Note: the PDK is modified. The flow below ran on ASAP7 with modified .lib files, in which the cells' delays, pin capacitances and power were randomly rescaled. The results are therefore not those of the original ASAP7. The other PDK files (.lef, .gds, wire RC) are unchanged.

### config.mk
export PLATFORM = asap7
export DESIGN_NAME = mda_text_writer
export DESIGN_NICKNAME = d
export VERILOG_FILES = /design/src/rtl/mda_text_writer.sv
export SDC_FILE = /design/constraint.sdc
export NUM_CORES = 1
export LEC_CHECK = 0
export BUFFER_PORTS_ARGS = -buffer_cell BUFx4_ASAP7_75t_R
export CORE_UTILIZATION = 58
export CORNER = TC
export CTS_CLUSTER_SIZE = 10
export DETAILED_ROUTE_END_ITERATION = 10
export PLACE_DENSITY = 0.91
export RECOVER_POWER = 50
export SLEW_MARGIN = 20
export SYNTH_ARGS = -nofsm -noshare
export SYNTH_HDL_FRONTEND = slang
export SYNTH_SLANG_ARGS = --single-unit
export TC_NLDM_LIB_FILES = /design/modified/asap7sc7p5t_AO_RVT_TT_nldm_211120.lib /design/modified/asap7sc7p5t_INVBUF_RVT_TT_nldm_220122.lib /design/modified/asap7sc7p5t_OA_RVT_TT_nldm_211120.lib /design/modified/asap7sc7p5t_SIMPLE_RVT_TT_nldm_211120.lib /design/modified/asap7sc7p5t_SEQ_RVT_TT_nldm_220123.lib
### constraint.sdc
# times in ps, capacitances in fF
create_clock -name clk -period 400 [get_ports clk]
set_input_delay 0 -clock clk [delete_from_list [all_inputs] [get_ports clk]]
set_output_delay 0 -clock clk [all_outputs]
set_load 2 [all_outputs]
### src/rtl/mda_text_writer.sv
`default_nettype none
// ============================================================================
// Module   : mda_text_writer
// Purpose  : Byte-stream writer for the 80x25 MDA character RAM. Interprets
//            CR/LF/BS/FF/ESC-attribute, auto-wraps and scrolls via RAM copy.
// Revision : 1.0  initial release
// ============================================================================
module mda_text_writer #(
    parameter int         COLS       = 80,
    parameter int         ROWS       = 25,
    parameter logic [7:0] BLANK_CODE = 8'h20,
    parameter logic [7:0] BLANK_ATTR = 8'h07
) (
    input  logic        clk,
    input  logic        rst,
    input  logic [7:0]  in_data,
    input  logic        in_valid,
    output logic        in_ready,
    output logic        wr_en,
    output logic [10:0] wr_addr,
    output logic [7:0]  wr_code,
    output logic [7:0]  wr_attr,
    output logic [10:0] rd_addr,
    input  logic [7:0]  rd_code,
    input  logic [7:0]  rd_attr,
    output logic [6:0]  cur_col,
    output logic [4:0]  cur_row,
    output logic        busy
);

    localparam logic [6:0]  c_LAST_COL = 7'(COLS - 1);
    localparam logic [4:0]  c_LAST_ROW = 5'(ROWS - 1);
    localparam logic [10:0] c_COLS     = 11'(COLS);
    localparam logic [10:0] c_COPY     = 11'((ROWS - 1) * COLS);
    localparam logic [10:0] c_CELLS    = 11'(ROWS * COLS);

    typedef enum logic [2:0] {
        S_IDLE      = 3'd0,
        S_ESC       = 3'd1,
        S_SCROLL    = 3'd2,
        S_FILL_ROW  = 3'd3,
        S_CLEAR_ALL = 3'd4
    } state_t;

    state_t      r_state, w_state_n;
    logic [6:0]  r_col, w_col_n;
    logic [4:0]  r_row, w_row_n;
    logic [7:0]  r_attr, w_attr_n;
    logic [10:0] r_cnt, w_cnt_n;
    logic        r_wr_en, w_wr_en_n;
    logic [10:0] r_wr_addr, w_wr_addr_n;
    logic [7:0]  r_wr_code, w_wr_code_n;
    logic [7:0]  r_wr_attr, w_wr_attr_n;
    logic [10:0] r_rd_addr, w_rd_addr_n;
    logic        r_in_ready, w_in_ready_n;
    logic        r_busy, w_busy_n;
    logic        w_accept;
    logic        w_lf_req;
    logic [10:0] w_cell_addr;

    assign w_accept    = in_valid & r_in_ready;
    // row*80 as (row<<6)+(row<<4), avoiding a multiplier
    assign w_cell_addr = {r_row, 6'b0} + {2'b0, r_row, 4'b0} + {4'b0, r_col};

    always_ff @(posedge clk or negedge rst) begin
        if (!rst) begin
            r_state    <= S_IDLE;
            r_col      <= '0;
            r_row      <= '0;
            r_attr     <= BLANK_ATTR;
            r_cnt      <= '0;
            r_wr_en    <= 1'b0;
            r_wr_addr  <= '0;
            r_wr_code  <= '0;
            r_wr_attr  <= '0;
            r_rd_addr  <= '0;
            r_in_ready <= 1'b0;
            r_busy     <= 1'b0;
        end else begin
            r_state    <= w_state_n;
            r_col      <= w_col_n;
            r_row      <= w_row_n;
            r_attr     <= w_attr_n;
            r_cnt      <= w_cnt_n;
            r_wr_en    <= w_wr_en_n;
            r_wr_addr  <= w_wr_addr_n;
            r_wr_code  <= w_wr_code_n;
            r_wr_attr  <= w_wr_attr_n;
            r_rd_addr  <= w_rd_addr_n;
            r_in_ready <= w_in_ready_n;
            r_busy     <= w_busy_n;
        end
    end

    always_comb begin
        w_state_n   = r_state;
        w_col_n     = r_col;
        w_row_n     = r_row;
        w_attr_n    = r_attr;
        w_cnt_n     = r_cnt;
        w_wr_en_n   = 1'b0;
        w_wr_addr_n = r_wr_addr;
        w_wr_code_n = r_wr_code;
        w_wr_attr_n = r_wr_attr;
        w_rd_addr_n = r_rd_addr;
        w_lf_req    = 1'b0;

        case (r_state)
            S_IDLE: begin
                if (w_accept) begin
                    case (in_data)
                        8'h0D: w_col_n = '0;
                        8'h0A: w_lf_req = 1'b1;
                        8'h08: begin
                            if (r_col != '0) w_col_n = r_col - 7'd1;
                        end
                        8'h0C: begin
                            w_state_n = S_CLEAR_ALL;
                            w_cnt_n   = '0;
                            w_col_n   = '0;
                            w_row_n   = '0;
                        end
                        8'h1B: w_state_n = S_ESC;
                        default: begin
                            w_wr_en_n   = 1'b1;
                            w_wr_addr_n = w_cell_addr;
                            w_wr_code_n = in_data;
                            w_wr_attr_n = r_attr;
                            if (r_col == c_LAST_COL) begin
                                w_col_n  = '0;
                                w_lf_req = 1'b1;
                            end else begin
                                w_col_n = r_col + 7'd1;
                            end
                        end
                    endcase
                    if (w_lf_req) begin
                        if (r_row == c_LAST_ROW) begin
                            w_state_n   = S_SCROLL;
                            w_cnt_n     = '0;
                            w_rd_addr_n = c_COLS;
                        end else begin
                            w_row_n = r_row + 5'd1;
                        end
                    end
                end
            end

            S_ESC: begin
                if (w_accept) begin
                    w_attr_n  = in_data;
                    w_state_n = S_IDLE;
                end
            end

            // Cycle k reads 80+k; data returns in cycle k+1 and is registered
            // as the write of cell k, so the write stream trails reads by one.
            S_SCROLL: begin
                if (r_cnt != '0) begin
                    w_wr_en_n   = 1'b1;
                    w_wr_addr_n = r_cnt - 11'd1;
                    w_wr_code_n = rd_code;
                    w_wr_attr_n = rd_attr;
                end
                if (r_cnt < c_COPY - 11'd1) begin
                    w_rd_addr_n = r_cnt + c_COLS + 11'd1;
                end
                if (r_cnt == c_COPY) begin
                    w_state_n = S_FILL_ROW;
                    w_cnt_n   = '0;
                end else begin
                    w_cnt_n = r_cnt + 11'd1;
                end
            end

            S_FILL_ROW: begin
                w_wr_en_n   = 1'b1;
                w_wr_addr_n = c_COPY + r_cnt;
                w_wr_code_n = BLANK_CODE;
                w_wr_attr_n = BLANK_ATTR;
                if (r_cnt == c_COLS - 11'd1) begin
                    w_state_n = S_IDLE;
                    w_cnt_n   = '0;
                end else begin
                    w_cnt_n = r_cnt + 11'd1;
                end
            end

            S_CLEAR_ALL: begin
                w_wr_en_n   = 1'b1;
                w_wr_addr_n = r_cnt;
                w_wr_code_n = BLANK_CODE;
                w_wr_attr_n = BLANK_ATTR;
                if (r_cnt == c_CELLS - 11'd1) begin
                    w_state_n = S_IDLE;
                    w_cnt_n   = '0;
                end else begin
                    w_cnt_n = r_cnt + 11'd1;
                end
            end

            default: w_state_n = S_IDLE;
        endcase

        w_in_ready_n = (w_state_n == S_IDLE) || (w_state_n == S_ESC);
        w_busy_n     = (w_state_n == S_SCROLL) || (w_state_n == S_FILL_ROW) ||
                       (w_state_n == S_CLEAR_ALL);
    end

    assign in_ready = r_in_ready;
    assign busy     = r_busy;
    assign wr_en    = r_wr_en;
    assign wr_addr  = r_wr_addr;
    assign wr_code  = r_wr_code;
    assign wr_attr  = r_wr_attr;
    assign rd_addr  = r_rd_addr;
    assign cur_col  = r_col;
    assign cur_row  = r_row;

endmodule
`default_nettype wire

### asap7_excerpts/config.mk
# Some lines of asap7/config.mk
# The design's config.mk overrides what is set with ?=.
export DONT_USE_CELLS          = *x1p*_ASAP7* *xp*_ASAP7*
export DONT_USE_CELLS          += SDF* ICG*
export MIN_ROUTING_LAYER       ?= M2
export MIN_CLK_ROUTING_LAYER   ?= M4
export MAX_ROUTING_LAYER       ?= M7
### asap7_excerpts/tech.lef
# Some lines of asap7/lef/asap7_tech_1x_201209.lef
LAYER M2
  TYPE ROUTING ;
  DIRECTION HORIZONTAL ;
  WIDTH 0.018 ;
  PITCH 0.045 0.036 ;
END M2
LAYER M3
  TYPE ROUTING ;
  DIRECTION VERTICAL ;
  PITCH 0.036 ;
  WIDTH 0.018 ;
END M3
LAYER M4
  TYPE ROUTING ;
  DIRECTION HORIZONTAL ;
  PITCH 0.048 ;
  WIDTH 0.024 ;
END M4
LAYER M5
  TYPE ROUTING ;
  DIRECTION VERTICAL ;
  PITCH 0.048 ;
  WIDTH 0.024 ;
END M5
LAYER M6
  TYPE ROUTING ;
  DIRECTION HORIZONTAL ;
  PITCH 0.064 ;
  WIDTH 0.032 ;
END M6
LAYER M7
  TYPE ROUTING ;
  DIRECTION VERTICAL ;
  PITCH 0.064 ;
  WIDTH 0.032 ;
  TYPE ROUTING ;
  DIRECTION VERTICAL ;
END M7
# Some lines of asap7/lef/asap7sc7p5t_28_R_1x_220121a.lef
SITE asap7sc7p5t
  CLASS CORE ;
  SIZE 0.054 BY 0.270 ;
END asap7sc7p5t
### asap7_excerpts/setRC.tcl
# Some lines of asap7/setRC.tcl
# kohm/um and fF/um, for estimates until the routed wires are extracted.
set_layer_rc -layer M2 -resistance 4.62311E-02 -capacitance 1.84542E-01
set_layer_rc -layer M3 -resistance 3.63251E-02 -capacitance 1.53955E-01
set_layer_rc -layer M4 -resistance 2.03083E-02 -capacitance 1.89434E-01
set_layer_rc -layer M5 -resistance 1.93005E-02 -capacitance 1.71593E-01
set_layer_rc -layer M6 -resistance 1.18619E-02 -capacitance 1.76146E-01
set_layer_rc -layer M7 -resistance 1.25311E-02 -capacitance 1.47030E-01
set_wire_rc -signal -resistance 3.23151E-02 -capacitance 1.73323E-01
set_wire_rc -clock -resistance 5.13971E-02 -capacitance 1.44549E-01
### asap7_excerpts/modified/cells.lib
/* Modified .lib (not the original ASAP7 values) */
/* An excerpt, not the whole library; the values are the modified ones that the flow read. Cells:
   for some kinds of gate, the type with the most total area after synthesis of run 1. It also
   covers part of the worst setup path after synthesis of run 1. Some of that path's arcs have their
   delay table, with only the index points near the path's slews and loads. Where several tables fit
   an arc's edges, the slowest sets its delay; tables that set no delay on this path are left out.
   The other tables are samples, cut to their first index points. Units and nominal conditions, the
   same in each file, are given once. Other cells, attributes and tables are omitted. */
/* /design/modified/asap7sc7p5t_AO_RVT_TT_nldm_211120.lib (modified) */
library (asap7sc7p5t_AO_RVT_TT_nldm_211120) {
  delay_model : table_lookup;
  capacitive_load_unit (1,ff);
  leakage_power_unit : "1pW";
  time_unit : "1ps";
  voltage_unit : "1V";
  input_threshold_pct_fall : 50;
  input_threshold_pct_rise : 50;
  nom_voltage : 0.7;
  output_threshold_pct_fall : 50;
  output_threshold_pct_rise : 50;
  slew_lower_threshold_pct_fall : 10;
  slew_lower_threshold_pct_rise : 10;
  slew_upper_threshold_pct_fall : 90;
  slew_upper_threshold_pct_rise : 90;
  lu_table_template (delay_template_7x7_x1) {
    variable_1 : input_net_transition;
    variable_2 : total_output_net_capacitance;
  }
  power_lut_template (power_template_7x7_x1) {
    variable_1 : input_transition_time;
    variable_2 : total_output_net_capacitance;
  }
  cell (AO21x1_ASAP7_75t_R) {
    area : 0.08748;
    leakage_power () {
      value : 63.0932;
    }
    pin (Y) {
      direction : output;
      function : "(A1 * A2) + (B)";
      internal_power () {
        related_pin : "B";
        when : "(!A1 * !A2)";
        rise_power (power_template_7x7_x1) {
          index_1 ("5, 10, 20");
          index_2 ("0.72, 1.44");
          values ( \
            "0.109158, 0.113536", \
            "0.104665, 0.108796", \
            "0.100263, 0.103744" \
          );
        }
      }
    }
    pin (A1) {
      direction : input;
      capacitance : 0.706152;
    }
    pin (A2) {
      direction : input;
      capacitance : 0.723925;
    }
    pin (B) {
      direction : input;
      capacitance : 0.724836;
    }
  }
  cell (AOI21x1_ASAP7_75t_R) {
    area : 0.11664;
    pin (Y) {
      direction : output;
      function : "(!A1 * !B) + (!A2 * !B)";
      timing () {
        related_pin : "B";
        timing_sense : negative_unate;
        timing_type : combinational;
        when : "(A1 * !A2)";
        cell_rise (delay_template_7x7_x1) {
          index_1 ("10, 20");
          index_2 ("0.36, 0.72, 1.44");
          values ( \
            "7.52243, 8.58049, 10.7311", \
            "9.54628, 10.8628, 13.0839" \
          );
        }
      }
    }
    pin (A1) {
      direction : input;
      capacitance : 1.4129;
    }
    pin (A2) {
      direction : input;
      capacitance : 1.22338;
    }
    pin (B) {
      direction : input;
      capacitance : 1.44065;
    }
  }
}
/* /design/modified/asap7sc7p5t_INVBUF_RVT_TT_nldm_220122.lib (modified) */
library (asap7sc7p5t_INVBUF_RVT_TT_nldm_211120) {
  lu_table_template (delay_template_7x7_x1) {
    variable_1 : input_net_transition;
    variable_2 : total_output_net_capacitance;
  }
  cell (BUFx2_ASAP7_75t_R) {
    area : 0.0729;
    leakage_power () {
      value : 60.0274;
    }
    pin (Y) {
      direction : output;
      function : "A";
    }
    pin (A) {
      direction : input;
      capacitance : 0.566336;
    }
  }
  cell (BUFx3_ASAP7_75t_R) {
    area : 0.08748;
    pin (Y) {
      direction : output;
      function : "A";
      timing () {
        related_pin : "A";
        timing_sense : positive_unate;
        timing_type : combinational;
        cell_fall (delay_template_7x7_x1) {
          index_1 ("10, 20, 40, 80");
          index_2 ("5.76, 11.52");
          values ( \
            "17.0265, 21.6973", \
            "19.581, 24.1333", \
            "24.0925, 28.7807", \
            "30.3752, 35.2237" \
          );
        }
      }
    }
    pin (A) {
      direction : input;
      capacitance : 0.667365;
    }
  }
  cell (INVx1_ASAP7_75t_R) {
    area : 0.04374;
    leakage_power () {
      value : 31.2069;
    }
    pin (Y) {
      direction : output;
      function : "!A";
      timing () {
        related_pin : "A";
        timing_sense : negative_unate;
        timing_type : combinational;
        cell_rise (delay_template_7x7_x1) {
          index_1 ("5, 10, 20");
          index_2 ("0.72, 1.44, 2.88");
          values ( \
            "6.49272, 9.25077, 14.641", \
            "8.1774, 10.9189, 16.2741", \
            "10.8976, 14.3525, 19.8947" \
          );
        }
      }
    }
    pin (A) {
      direction : input;
      capacitance : 0.874098;
    }
  }
}
/* /design/modified/asap7sc7p5t_OA_RVT_TT_nldm_211120.lib (modified) */
library (asap7sc7p5t_OA_RVT_TT_nldm_211120) {
  lu_table_template (delay_template_7x7_x1) {
    variable_1 : input_net_transition;
    variable_2 : total_output_net_capacitance;
  }
  power_lut_template (power_template_7x7_x1) {
    variable_1 : input_transition_time;
    variable_2 : total_output_net_capacitance;
  }
  cell (OA21x2_ASAP7_75t_R) {
    area : 0.10206;
    leakage_power () {
      value : 76.4635;
    }
    pin (Y) {
      direction : output;
      function : "(A1 * B) + (A2 * B)";
      timing () {
        related_pin : "B";
        timing_sense : positive_unate;
        timing_type : combinational;
        when : "(A1 * !A2)";
        cell_fall (delay_template_7x7_x1) {
          index_1 ("5, 10");
          index_2 ("1.44, 2.88, 5.76");
          values ( \
            "9.97625, 11.739, 14.7797", \
            "11.039, 12.8, 15.8401" \
          );
        }
      }
      internal_power () {
        related_pin : "B";
        when : "(!A1 * A2)";
        rise_power (power_template_7x7_x1) {
          index_1 ("5, 10, 20");
          index_2 ("1.44, 2.88");
          values ( \
            "0.156185, 0.163733", \
            "0.152855, 0.160175", \
            "0.149093, 0.152481" \
          );
        }
      }
    }
    pin (A1) {
      direction : input;
      capacitance : 0.64898;
    }
    pin (A2) {
      direction : input;
      capacitance : 0.684322;
    }
    pin (B) {
      direction : input;
      capacitance : 0.670005;
    }
  }
}
/* /design/modified/asap7sc7p5t_SIMPLE_RVT_TT_nldm_211120.lib (modified) */
library (asap7sc7p5t_SIMPLE_RVT_TT_nldm_211120) {
  lu_table_template (delay_template_7x7_x1) {
    variable_1 : input_net_transition;
    variable_2 : total_output_net_capacitance;
  }
  cell (AND2x2_ASAP7_75t_R) {
    area : 0.08748;
    leakage_power () {
      value : 82.3823;
    }
    pin (Y) {
      direction : output;
      function : "(A * B)";
    }
    pin (A) {
      direction : input;
      capacitance : 0.44466;
    }
    pin (B) {
      direction : input;
      capacitance : 0.484216;
    }
  }
  cell (AND4x1_ASAP7_75t_R) {
    area : 0.10206;
    pin (Y) {
      direction : output;
      function : "(A * B * C * D)";
      timing () {
        related_pin : "C";
        timing_sense : positive_unate;
        timing_type : combinational;
        cell_fall (delay_template_7x7_x1) {
          index_1 ("5, 10, 20");
          index_2 ("0.72, 1.44");
          values ( \
            "15.7987, 18.5542", \
            "17.6459, 20.431", \
            "21.2136, 23.9753" \
          );
        }
      }
    }
    pin (A) {
      direction : input;
      capacitance : 0.54705;
    }
    pin (B) {
      direction : input;
      capacitance : 0.508319;
    }
    pin (C) {
      direction : input;
      capacitance : 0.50536;
    }
    pin (D) {
      direction : input;
      capacitance : 0.522357;
    }
  }
  cell (FAx1_ASAP7_75t_R) {
    area : 0.20412;
    leakage_power () {
      value : 157.02;
    }
    pin (CON) {
      direction : output;
      function : "(!A * !B) + (!A * !CI) + (!B * !CI)";
    }
    pin (SN) {
      direction : output;
      function : "(A * B * !CI) + (A * !B * CI) + (!A * B * CI) + (!A * !B * !CI)";
    }
    pin (A) {
      direction : input;
      capacitance : 1.90004;
    }
    pin (B) {
      direction : input;
      capacitance : 2.07658;
    }
    pin (CI) {
      direction : input;
      capacitance : 1.55424;
    }
  }
  cell (MAJx2_ASAP7_75t_R) {
    area : 0.13122;
    pin (Y) {
      direction : output;
      function : "(A * B) + (A * C) + (B * C)";
      timing () {
        related_pin : "C";
        timing_sense : positive_unate;
        timing_type : combinational;
        when : "(!A * B)";
        cell_fall (delay_template_7x7_x1) {
          index_1 ("5, 10, 20");
          index_2 ("1.44, 2.88");
          values ( \
            "16.2616, 18.3924", \
            "17.2364, 19.3699", \
            "18.9637, 21.0976" \
          );
        }
      }
    }
    pin (A) {
      direction : input;
      capacitance : 0.621523;
    }
    pin (B) {
      direction : input;
      capacitance : 1.17282;
    }
    pin (C) {
      direction : input;
      capacitance : 0.99737;
    }
  }
  cell (NAND2x1_ASAP7_75t_R) {
    area : 0.08748;
    leakage_power () {
      value : 41.056;
    }
    pin (Y) {
      direction : output;
      function : "(!A) + (!B)";
      timing () {
        related_pin : "A";
        timing_sense : negative_unate;
        timing_type : combinational;
        cell_rise (delay_template_7x7_x1) {
          index_1 ("5, 10, 20");
          index_2 ("0.72, 1.44, 2.88");
          values ( \
            "6.33003, 8.13819, 11.6649", \
            "7.37642, 9.24394, 12.7589", \
            "9.60793, 11.4402, 14.9987" \
          );
        }
      }
    }
    pin (A) {
      direction : input;
      capacitance : 0.940674;
    }
    pin (B) {
      direction : input;
      capacitance : 0.940814;
    }
  }
  cell (NOR2x1_ASAP7_75t_R) {
    area : 0.08748;
    leakage_power () {
      value : 67.2915;
    }
    pin (Y) {
      direction : output;
      function : "(!A * !B)";
      timing () {
        related_pin : "A";
        timing_sense : negative_unate;
        timing_type : combinational;
        cell_rise (delay_template_7x7_x1) {
          index_1 ("5, 10, 20");
          index_2 ("0.72, 1.44");
          values ( \
            "5.7926, 7.54369", \
            "6.73104, 8.49596", \
            "8.22103, 10.1849" \
          );
        }
      }
    }
    pin (A) {
      direction : input;
      capacitance : 1.23167;
    }
    pin (B) {
      direction : input;
      capacitance : 1.25113;
    }
  }
  cell (OR2x2_ASAP7_75t_R) {
    area : 0.08748;
    pin (Y) {
      direction : output;
      function : "(A) + (B)";
      timing () {
        related_pin : "A";
        timing_sense : positive_unate;
        timing_type : combinational;
        cell_fall (delay_template_7x7_x1) {
          index_1 ("10, 20, 40");
          index_2 ("1.44, 2.88, 5.76");
          values ( \
            "26.3932, 30.0563, 36.1447", \
            "29.1783, 32.8437, 38.9281", \
            "34.1511, 37.8474, 43.9987" \
          );
        }
      }
    }
    pin (A) {
      direction : input;
      capacitance : 0.486448;
    }
    pin (B) {
      direction : input;
      capacitance : 0.499933;
    }
  }
  cell (OR3x1_ASAP7_75t_R) {
    area : 0.08748;
    leakage_power () {
      value : 81.0049;
    }
    pin (Y) {
      direction : output;
      function : "(A) + (B) + (C)";
    }
    pin (A) {
      direction : input;
      capacitance : 0.567849;
    }
    pin (B) {
      direction : input;
      capacitance : 0.53094;
    }
    pin (C) {
      direction : input;
      capacitance : 0.531214;
    }
  }
  cell (TIEHIx1_ASAP7_75t_R) {
    area : 0.04374;
    leakage_power () {
      value : 0.666393;
    }
    pin (H) {
      direction : output;
      function : "1";
    }
  }
  cell (XNOR2x2_ASAP7_75t_R) {
    area : 0.16038;
    leakage_power () {
      value : 201.056;
    }
    pin (Y) {
      direction : output;
      function : "(A * B) + (!A * !B)";
      timing () {
        related_pin : "A";
        timing_sense : negative_unate;
        timing_type : combinational;
        when : "!B";
        cell_fall (delay_template_7x7_x1) {
          index_1 ("10, 20");
          index_2 ("1.44, 2.88");
          values ( \
            "37.2048, 41.0173", \
            "40.4662, 44.2626" \
          );
        }
      }
    }
    pin (A) {
      direction : input;
      capacitance : 0.953202;
    }
    pin (B) {
      direction : input;
      capacitance : 0.921541;
    }
  }
}
/* /design/modified/asap7sc7p5t_SEQ_RVT_TT_nldm_220123.lib (modified) */
library (asap7sc7p5t_SEQ_RVT_TT_nldm_220123) {
  lu_table_template (delay_template_7x7) {
    variable_1 : input_net_transition;
    variable_2 : total_output_net_capacitance;
  }
  power_lut_template (passive_power_template_7x1) {
    variable_1 : input_transition_time;
  }
  cell (DFFASRHQNx1_ASAP7_75t_R) {
    area : 0.37908;
    leakage_power () {
      value : 187.561;
    }
    pin (QN) {
      direction : output;
      function : "IQN";
      timing () {
        related_pin : "CLK";
        timing_sense : non_unate;
        timing_type : rising_edge;
        cell_fall (delay_template_7x7) {
          index_1 ("5, 10");
          index_2 ("1.44, 2.88, 5.76");
          values ( \
            "54.645, 63.1831, 75.8066", \
            "56.2664, 64.8087, 77.432" \
          );
        }
      }
    }
    pin (CLK) {
      direction : input;
      capacitance : 0.513818;
      internal_power () {
        when : "(!D * !RESETN * !SETN * !QN)";
        rise_power (passive_power_template_7x1) {
          index_1 ("5, 10, 20");
          values ( \
            "0.173559, 0.17167, 0.168498" \
          );
        }
      }
    }
    pin (D) {
      direction : input;
      capacitance : 0.623464;
    }
    pin (RESETN) {
      direction : input;
      capacitance : 0.821167;
    }
    pin (SETN) {
      direction : input;
      capacitance : 1.19819;
    }
    ff (IQN,IQNN) {
      clear : "!SETN";
      clocked_on : "CLK";
      next_state : "!D";
      preset : "!RESETN";
    }
  }
}
The following results are with the modified .lib, not the original.
# [Use of the excerpt's cells after synthesis of run 1]
[synth_cells_by_type] cell="DFFASRHQNx1" n=75 area_um2=28.431
[synth_cells_by_type] cell="OA21x2" n=47 area_um2=4.797
[synth_cells_by_type] cell="AO21x1" n=42 area_um2=3.674
[synth_cells_by_type] cell="INVx1" n=83 area_um2=3.630
[synth_cells_by_type] cell="AOI21x1" n=24 area_um2=2.799
[synth_cells_by_type] cell="NAND2x1" n=29 area_um2=2.537
[synth_cells_by_type] cell="BUFx2" n=34 area_um2=2.479
[synth_cells_by_type] cell="XNOR2x2" n=15 area_um2=2.406
[synth_cells_by_type] cell="AND2x2" n=26 area_um2=2.274
[synth_cells_by_type] cell="NOR2x1" n=23 area_um2=2.012
[synth_cells_by_type] cell="OR3x1" n=17 area_um2=1.487
[synth_cells_by_type] cell="AND4x1" n=13 area_um2=1.327
[synth_cells_by_type] cell="OR2x2" n=15 area_um2=1.312
[synth_cells_by_type] cell="BUFx3" n=13 area_um2=1.137
[synth_cells_by_type] cell="FAx1" n=3 area_um2=0.612
[synth_cells_by_type] cell="MAJx2" n=2 area_um2=0.262
[synth_cells_by_type] cell="TIEHIx1" n=1 area_um2=0.044
[synth_cells_by_type] cell="other types (27)" n=141 area_um2=17.423
[synth_cells_by_type] cell="total" n=603 area_um2=78.645

# [Slew, load and delay along the worst setup path after synthesis of run 1]
# No wires, ideal clock.
[synth_launch] path_kind="register -> register" launch_clk_at_ps=0.0
[synth_path_arcs] cell="DFFASRHQNx1" pins="CLK -> QN" edge_in_out="rise -> fall" input_slew_ps=0.0 load_cap_fF=2.74 arc_delay_ps=60.8 t_out_ps=60.8
[synth_path_arcs] cell="BUFx3" pins="A -> Y" edge_in_out="fall -> fall" input_slew_ps=35.0 load_cap_fF=7.26 arc_delay_ps=24.2 t_out_ps=84.9
[synth_path_arcs] cell="OR2x2" pins="A -> Y" edge_in_out="fall -> fall" input_slew_ps=14.9 load_cap_fF=1.95 arc_delay_ps=29.0 t_out_ps=114.0
[synth_path_arcs] cell="MAJx2" pins="C -> Y" edge_in_out="fall -> fall" input_slew_ps=13.8 load_cap_fF=1.32 arc_delay_ps=17.7 t_out_ps=131.7
[synth_path_arcs] cell="OR2x2" pins="B -> Y" edge_in_out="fall -> fall" input_slew_ps=7.2 load_cap_fF=1.55 arc_delay_ps=25.3 t_out_ps=156.9
[synth_path_arcs] cell="FAx1" pins="CI -> CON" edge_in_out="fall -> rise" input_slew_ps=12.4 load_cap_fF=1.55 arc_delay_ps=16.5 t_out_ps=173.4
[synth_path_arcs] cell="FAx1" pins="CI -> CON" edge_in_out="rise -> fall" input_slew_ps=28.3 load_cap_fF=2.63 arc_delay_ps=19.7 t_out_ps=193.2
[synth_path_arcs] cell="XOR2x2" pins="B -> Y" edge_in_out="fall -> rise" input_slew_ps=28.0 load_cap_fF=0.95 arc_delay_ps=40.7 t_out_ps=233.9
[synth_path_arcs] cell="XNOR2x2" pins="A -> Y" edge_in_out="rise -> fall" input_slew_ps=11.6 load_cap_fF=0.62 arc_delay_ps=35.6 t_out_ps=269.5
[synth_path_arcs] cell="OA33x2" pins="B2 -> Y" edge_in_out="fall -> fall" input_slew_ps=9.7 load_cap_fF=0.66 arc_delay_ps=20.9 t_out_ps=290.3
[synth_path_arcs] cell="OA21x2" pins="B -> Y" edge_in_out="fall -> fall" input_slew_ps=8.3 load_cap_fF=0.49 arc_delay_ps=9.5 t_out_ps=299.9
[synth_path_arcs] cell="AND4x1" pins="C -> Y" edge_in_out="fall -> fall" input_slew_ps=4.8 load_cap_fF=1.44 arc_delay_ps=18.5 t_out_ps=318.3
[synth_path_arcs] cell="AOI21x1" pins="B -> Y" edge_in_out="fall -> rise" input_slew_ps=13.4 load_cap_fF=0.62 arc_delay_ps=9.1 t_out_ps=327.4
[synth_path_end] arrival_ps=327.4 t_required_ps=380.9 slack_ps=53.5

The following results are with the modified .lib, not the original.
==> flow_summary.ini, run 1 <==
[synthesis]
synth_area_um2 = 78.6
yosys_most_used_dff = DFFASRHQNx1
yosys_warnings = 1
ys_seq_elements = 75
synth.distinct_cells = 44
synth_area_leaders = DFFASRHQNx1, OA21x2, AO21x1, INVx1, AOI21x1
synthArstFlopShare = 1.00
synth_top_area_share = 0.362
ys_seq_area_frac = 0.362
synthCells = 603
avgSynthCellArea_um2 = 0.130
synth_top_area_cell = DFFASRHQNx1

[layout]
area_growth_pct = 21.9
diodes = 0
layout_common_cells = BUFx4, INVx1, DFFASRHQNx1, TIEHIx1, BUFx2
layout-drive-gt1-share = 0.388
final_common_cell = BUFx4
final_util = 0.728
nFillCells = 606
final_nets = 821

[cts]
path_clk_slew_ps = 20
clkLatencyLatePin_ps = 46
cts_tree = done
root_buffer = BUFx4
cts_buffers = 9
cts_max_level = 3
clock_path_buffers = 2
clock_sinks = 75
post-cts-setup-buffer-count = 0

[sta]
setup_tns_ps = 0
fin_crit_ps = 360
fin_crit_sh = 0.899
tightest_slew_ps = 160
rsz0062_at_grt = false
max_slew_margin = 0.499
max_freq_ghz = 2.78
slew_viol_final = 0
finalClockSkew_ps = 4.39
hold_violations = 0
setup_viol = 0

[global_routing]
gr-total-overflow = 0
grt_max_degree = 73
grt_first_pass_wirelength_um = 2970
grtUsageTotal = 0.127
grt_pass1_vias = 6097

[outcome]
status = completed

[place]
hpwlAfterDp_um = 1300
port_buffers = 79
place_congestion = 0.600

[critical_path]
end_kind = register
critPathLaunchType = register
cp.required_ps = 431
crit_path_max_fanout = 28
crit_arrival_ps = 390
worstSetupPathType = reg2reg

[min_path]
hold_class = in2async

[drt]
wl_per_cell_um = 2.14
dr_wl_m4_um = 271
m3_length_um = 959
antenna_left = 0
dr.first_iter.drc_count = 257
vias = 6660
avgViaCountPerCell = 7.57
dr.max_layer_used = M5
drt_pass1_iterations = 4
wl_um = 1890
drcViolationCount = 0
drt-m2-wl_um = 543

[floorplanning]
die_h_um = 13.6
pin_count = 80
coreArea_um2 = 132
initial_core_util = 0.597
dieArea_um2 = 186
rows = 42
die_x_um = 13.6

[power]
p_leak_nw = 41.8
p_per_area_nw_per_um2 = 11300
irDropWorstVdd_mv = 4.04

[run]
maxCapViolations = 0
-- state kept, by name, summed over array words and instances, names as in the netlist, 3 cells and up --
register / cells
r_cnt: 11
wr_attr: 8
r_state: 3
cur_col: 7
r_attr: 8
rd_addr: 11
wr_code: 8
cur_row: 5
wr_addr: 11
-- area by class of cell --
cell class,instances,area [um^2],share of cell area
Clock buffer,11,1.79,0.0187
Clock inverter,5,0.379,0.00396
Inverter,85,3.75,0.0391
Multi-Input combinational cell,388,41.7,0.435
Sequential cell,75,28.4,0.297
Tap cell,84,2.45,0.0256
Tie cell,75,3.28,0.0342
Timing Repair Buffer,157,14.1,0.147
-- metrics by stage --
| step | total power [mW] | hold slack (ps) | worst slack, ps | cell area [um^2] | cells |
|---|---|---|---|---|---|
| after global placement | 0.893 | 20.5 | 54.6 | 89.5 | 807 |
| after global routing | 1.13 | 1.49 | 32.8 | 95.8 | 880 |
| final | 1.09 | 2.46 | 40.4 | 95.8 | 880 |
| after detailed placement | 0.905 | 20.2 | 50.0 | 89.5 | 807 |
| after floorplan | 0.764 | -25.1 | 53.5 | 81.9 | 677 |
| after CTS | 1.08 | 0.713 | 46.0 | 95.6 | 877 |
-- final timing paths --
check                           start         end  slack (ps)  cells past startpoint
min                               rst   r_attr[2]           2                      6
max reg2reg                  r_cnt[1]  wr_code[3]          40                      6
min reg2reg                rd_addr[5]  rd_addr[5]          51                      1
max                          r_cnt[1]  wr_code[3]          40                      6
max in group asynchronous         rst  wr_attr[2]         307                      7
min in group clk           in_data[0]  cur_row[0]           4                      5
-- cell families after synthesis --
group	Yosys count	synth area share
adder cells (fa/ha/maj)	5	0.0111
flip-flops	75	0.362
AO/OA/AOI/OAI	191	0.277
buffers and inverters	139	0.108
AND/OR/NAND/NOR	175	0.208
XOR/XNOR	17	0.0347
other	1	0.000556
-- synthesized netlist by cell type, types with 17 or more instances --
master,count
NAND2x1,29
NOR2x1,23
OR3x1,17
AND3x1,25
AOI21x1,24
AND2x2,26
BUFx2,34
OA21x2,47
DFFASRHQNx1,75
AO32x1,17
INVx1,83
AO21x1,42
-- routing by layer --
layer | track usage | up-vias
M7 | 0 | -
M6 | 0 | 0
M5 | 0.0523 | 0
M4 | 0.0346 | 103
M3 | 0.267 | 651
M2 | 0.265 | 3514
M1 | - | 2392
-- power by group --
part | total (mW) | internal (mW) | switching, mW | leakage, nW
clock | 0.170 | 0.0753 | 0.0944 | 1.35
combinational | 0.673 | 0.326 | 0.347 | 31.7
sequential | 0.243 | 0.188 | 0.0553 | 8.83
total | 1.09 | 0.589 | 0.496 | 41.8
-- critical path: stages, from the launching register on --
cell,delay [ps]
DFFASRHQNx1,85
AND4x1,54
AND4x1,44
INVx2,11
OR3x1,65
NAND2x2,56
OA21x2,23
-- timing repair --
action	in CTS	in global routing
hold buffers	54	1
gates resized for setup	0	0
setup endpoints to repair	0	0
hold endpoints to repair	100	1
Power figures use the tool's default switching activity.
==> run 2, diff against run 1 <==
--- a/config.mk
+++ b/config.mk
@@ -10,7 +10,7 @@
 export CORNER = TC
 export CTS_CLUSTER_SIZE = 10
 export DETAILED_ROUTE_END_ITERATION = 10
-export PLACE_DENSITY = 0.91
+export PLACE_DENSITY = 0.81
 export RECOVER_POWER = 50
 export SLEW_MARGIN = 20
 export SYNTH_ARGS = -nofsm -noshare
The following results are with the modified .lib, not the original.
==> flow_summary.ini, run 2 (synthesized netlist as in run 1, its figures left out) <==
[critical_path]
worstSetupPathType = reg2reg
crit_path_max_fanout = 12
end_kind = register
crit_chain = OR5x1, OR3x2, AND2x2, OAI22x1, NOR2x1, AOI21x1
crit_buf_inv = 0
rrSetupSlack_ps = 44
rr_worst_depth = 6
crit_arrival_ps = 383
critPathTopFamily = simple AND/OR/NAND/NOR gates
critPathLaunchType = register
cp.required_ps = 427
regToRegStartpoint = r_cnt[1]
slowest_delay_ps = 86
r2r-end = rd_addr[6]
crit_path_top_delay_cell = DFFASRHQNx1

[power]
power_frac_comb = 0.647
irDropWorstVdd_mv = 3.71
p_per_area_nw_per_um2 = 11000
p_leak_nw = 41.4
pwr-share-seq = 0.231
internal-power_mw = 0.562
swShare = 0.463
p_sw_mw = 0.485
power.share.clock = 0.122

[sta]
fin_crit_ps = 356
finalClockSkew_ps = 3.33
max_freq_ghz = 2.81
max_slew_margin = 0.508
fin_crit_sh = 0.890
setup_tns_ps = 0
rsz0062_at_grt = false
hold_violations = 0
slew_viol_final = 0
tightest_slew_ps = 157
hold_slack_ps = 2.04
setup_viol = 0

[floorplanning]
initial_core_util = 0.597
die_x_um = 13.6
die_h_um = 13.6
pin_count = 80
coreArea_um2 = 132
rows = 42
dieArea_um2 = 186

[layout]
area_growth_pct = 21.3
final_nets = 824
fin_area_um2 = 95.4
layout-drive-gt1-share = 0.390
diodes = 0
final_common_cell = BUFx4
layout_common_cells = BUFx4, INVx1, DFFASRHQNx1, TIEHIx1, BUFx2
multi_input_area_um2 = 41.7
nFillCells = 675
ff_latch_area_um2 = 28.4

[global_routing]
gr-total-overflow = 0
grt_max_degree = 73
grtUsageTotal = 0.121
grt_pass1_vias = 5811
grt_first_pass_wirelength_um = 2850

[drt]
vias = 6626
avgViaCountPerCell = 7.50
wl_per_cell_um = 2.07
dr.first_iter.drc_count = 165
drcViolationCount = 0
antenna_left = 0
drt_pass1_iterations = 4
wl_um = 1830

[cts]
clock_path_buffers = 2
root_buffer = BUFx4
cts_buffers = 9
post-cts-setup-buffer-count = 0
clkLatencyLatePin_ps = 45
clock_sinks = 75
cts_tree = done
path_clk_slew_ps = 17
cts_resized = 0
cts_max_level = 3

[min_path]
hp-start = rd_code[5]
hold_class = in2reg
whs_path_depth = 4
hold-path-endpoint = wr_code[5]

[place]
place_congestion = 0.583
port_buffers = 79
hpwlAfterDp_um = 1270
place_area_um2 = 89.8

[outcome]
status = completed

[run]
maxCapViolations = 0
[run 2: changes by cell type in the layout (fill, tap and decap cells not counted), sizes merged]
cell	delta
BUF	+6
INV	-3
[run 2: what timing repair did]
| item | CTS | global route |
|---|---|---|
| endpoints found under the hold margin | 97 | 1 |
| endpoints found under the setup margin | 0 | 0 |
| hold buffers | 54 | 1 |
[run 2: worst max-delay path by stage]
stage	slack (ps)	start	cells past startpoint	to
after floorplan	54	cur_row[0]	12	wr_addr[9]
after global placement	53	cur_row[0]	11	wr_addr[9]
after detailed placement	47	cur_row[0]	11	wr_addr[9]
after CTS	47	cur_row[0]	11	wr_addr[9]
after global routing	36	r_cnt[1]	6	rd_addr[4]
final	44	r_cnt[1]	6	rd_addr[6]
[run 2: layout make-up]
cell class | instances | share of cell area
Clock inverter | 2 | 0.00122
Multi-Input combinational cell | 388 | 0.437
Sequential cell | 75 | 0.298
Inverter | 85 | 0.0393
Clock buffer | 14 | 0.0144
Timing Repair Buffer | 160 | 0.150
Tap cell | 84 | 0.0257
Tie cell | 75 | 0.0344
[run 2: through the flow]
step / cells / util / power (mW) / worst slack (ps)
floorplan: 677 / - / 0.764 / 53.5
global placement: 810 / 0.682 / 0.899 / 52.8
detailed placement: 810 / 0.682 / 0.909 / 47.0
CTS: 880 / 0.723 / 1.04 / 47.0
global route: 883 / 0.725 / 1.09 / 35.8
finish: 883 / 0.725 / 1.05 / 44.2
[run 2: power groups by stage]
stage | clock network [mW] | registers [mW] | logic, mW
3_5_place_dp | 0 | 0.244 | 0.665
5_1_grt | 0.137 | 0.245 | 0.705
4_1_cts | 0.128 | 0.241 | 0.674
3_3_place_gp | 0 | 0.242 | 0.657
6_report | 0.128 | 0.242 | 0.678
2_1_floorplan | 0 | 0.230 | 0.535
[run 2: metal layers]
layer / wire, um / vias up / track usage
M1: - / 2398 / -
M2: 593 / 3550 / 0.279
M3: 916 / 607 / 0.242
M4: 250 / 71 / 0.0335
M5: 67 / 0 / 0.0382
M6: 0 / 0 / 0
M7: 0 / - / 0
[run 2: tightest hold or removal path, delay by kind of cell]
| family | cells | cell delay, ps |
|---|---|---|
| AOI/OAI and AO/OA | 2 | 12 |
| buffers and inverters | 1 | 14 |
| and+or+nand+nor | 1 | 18 |
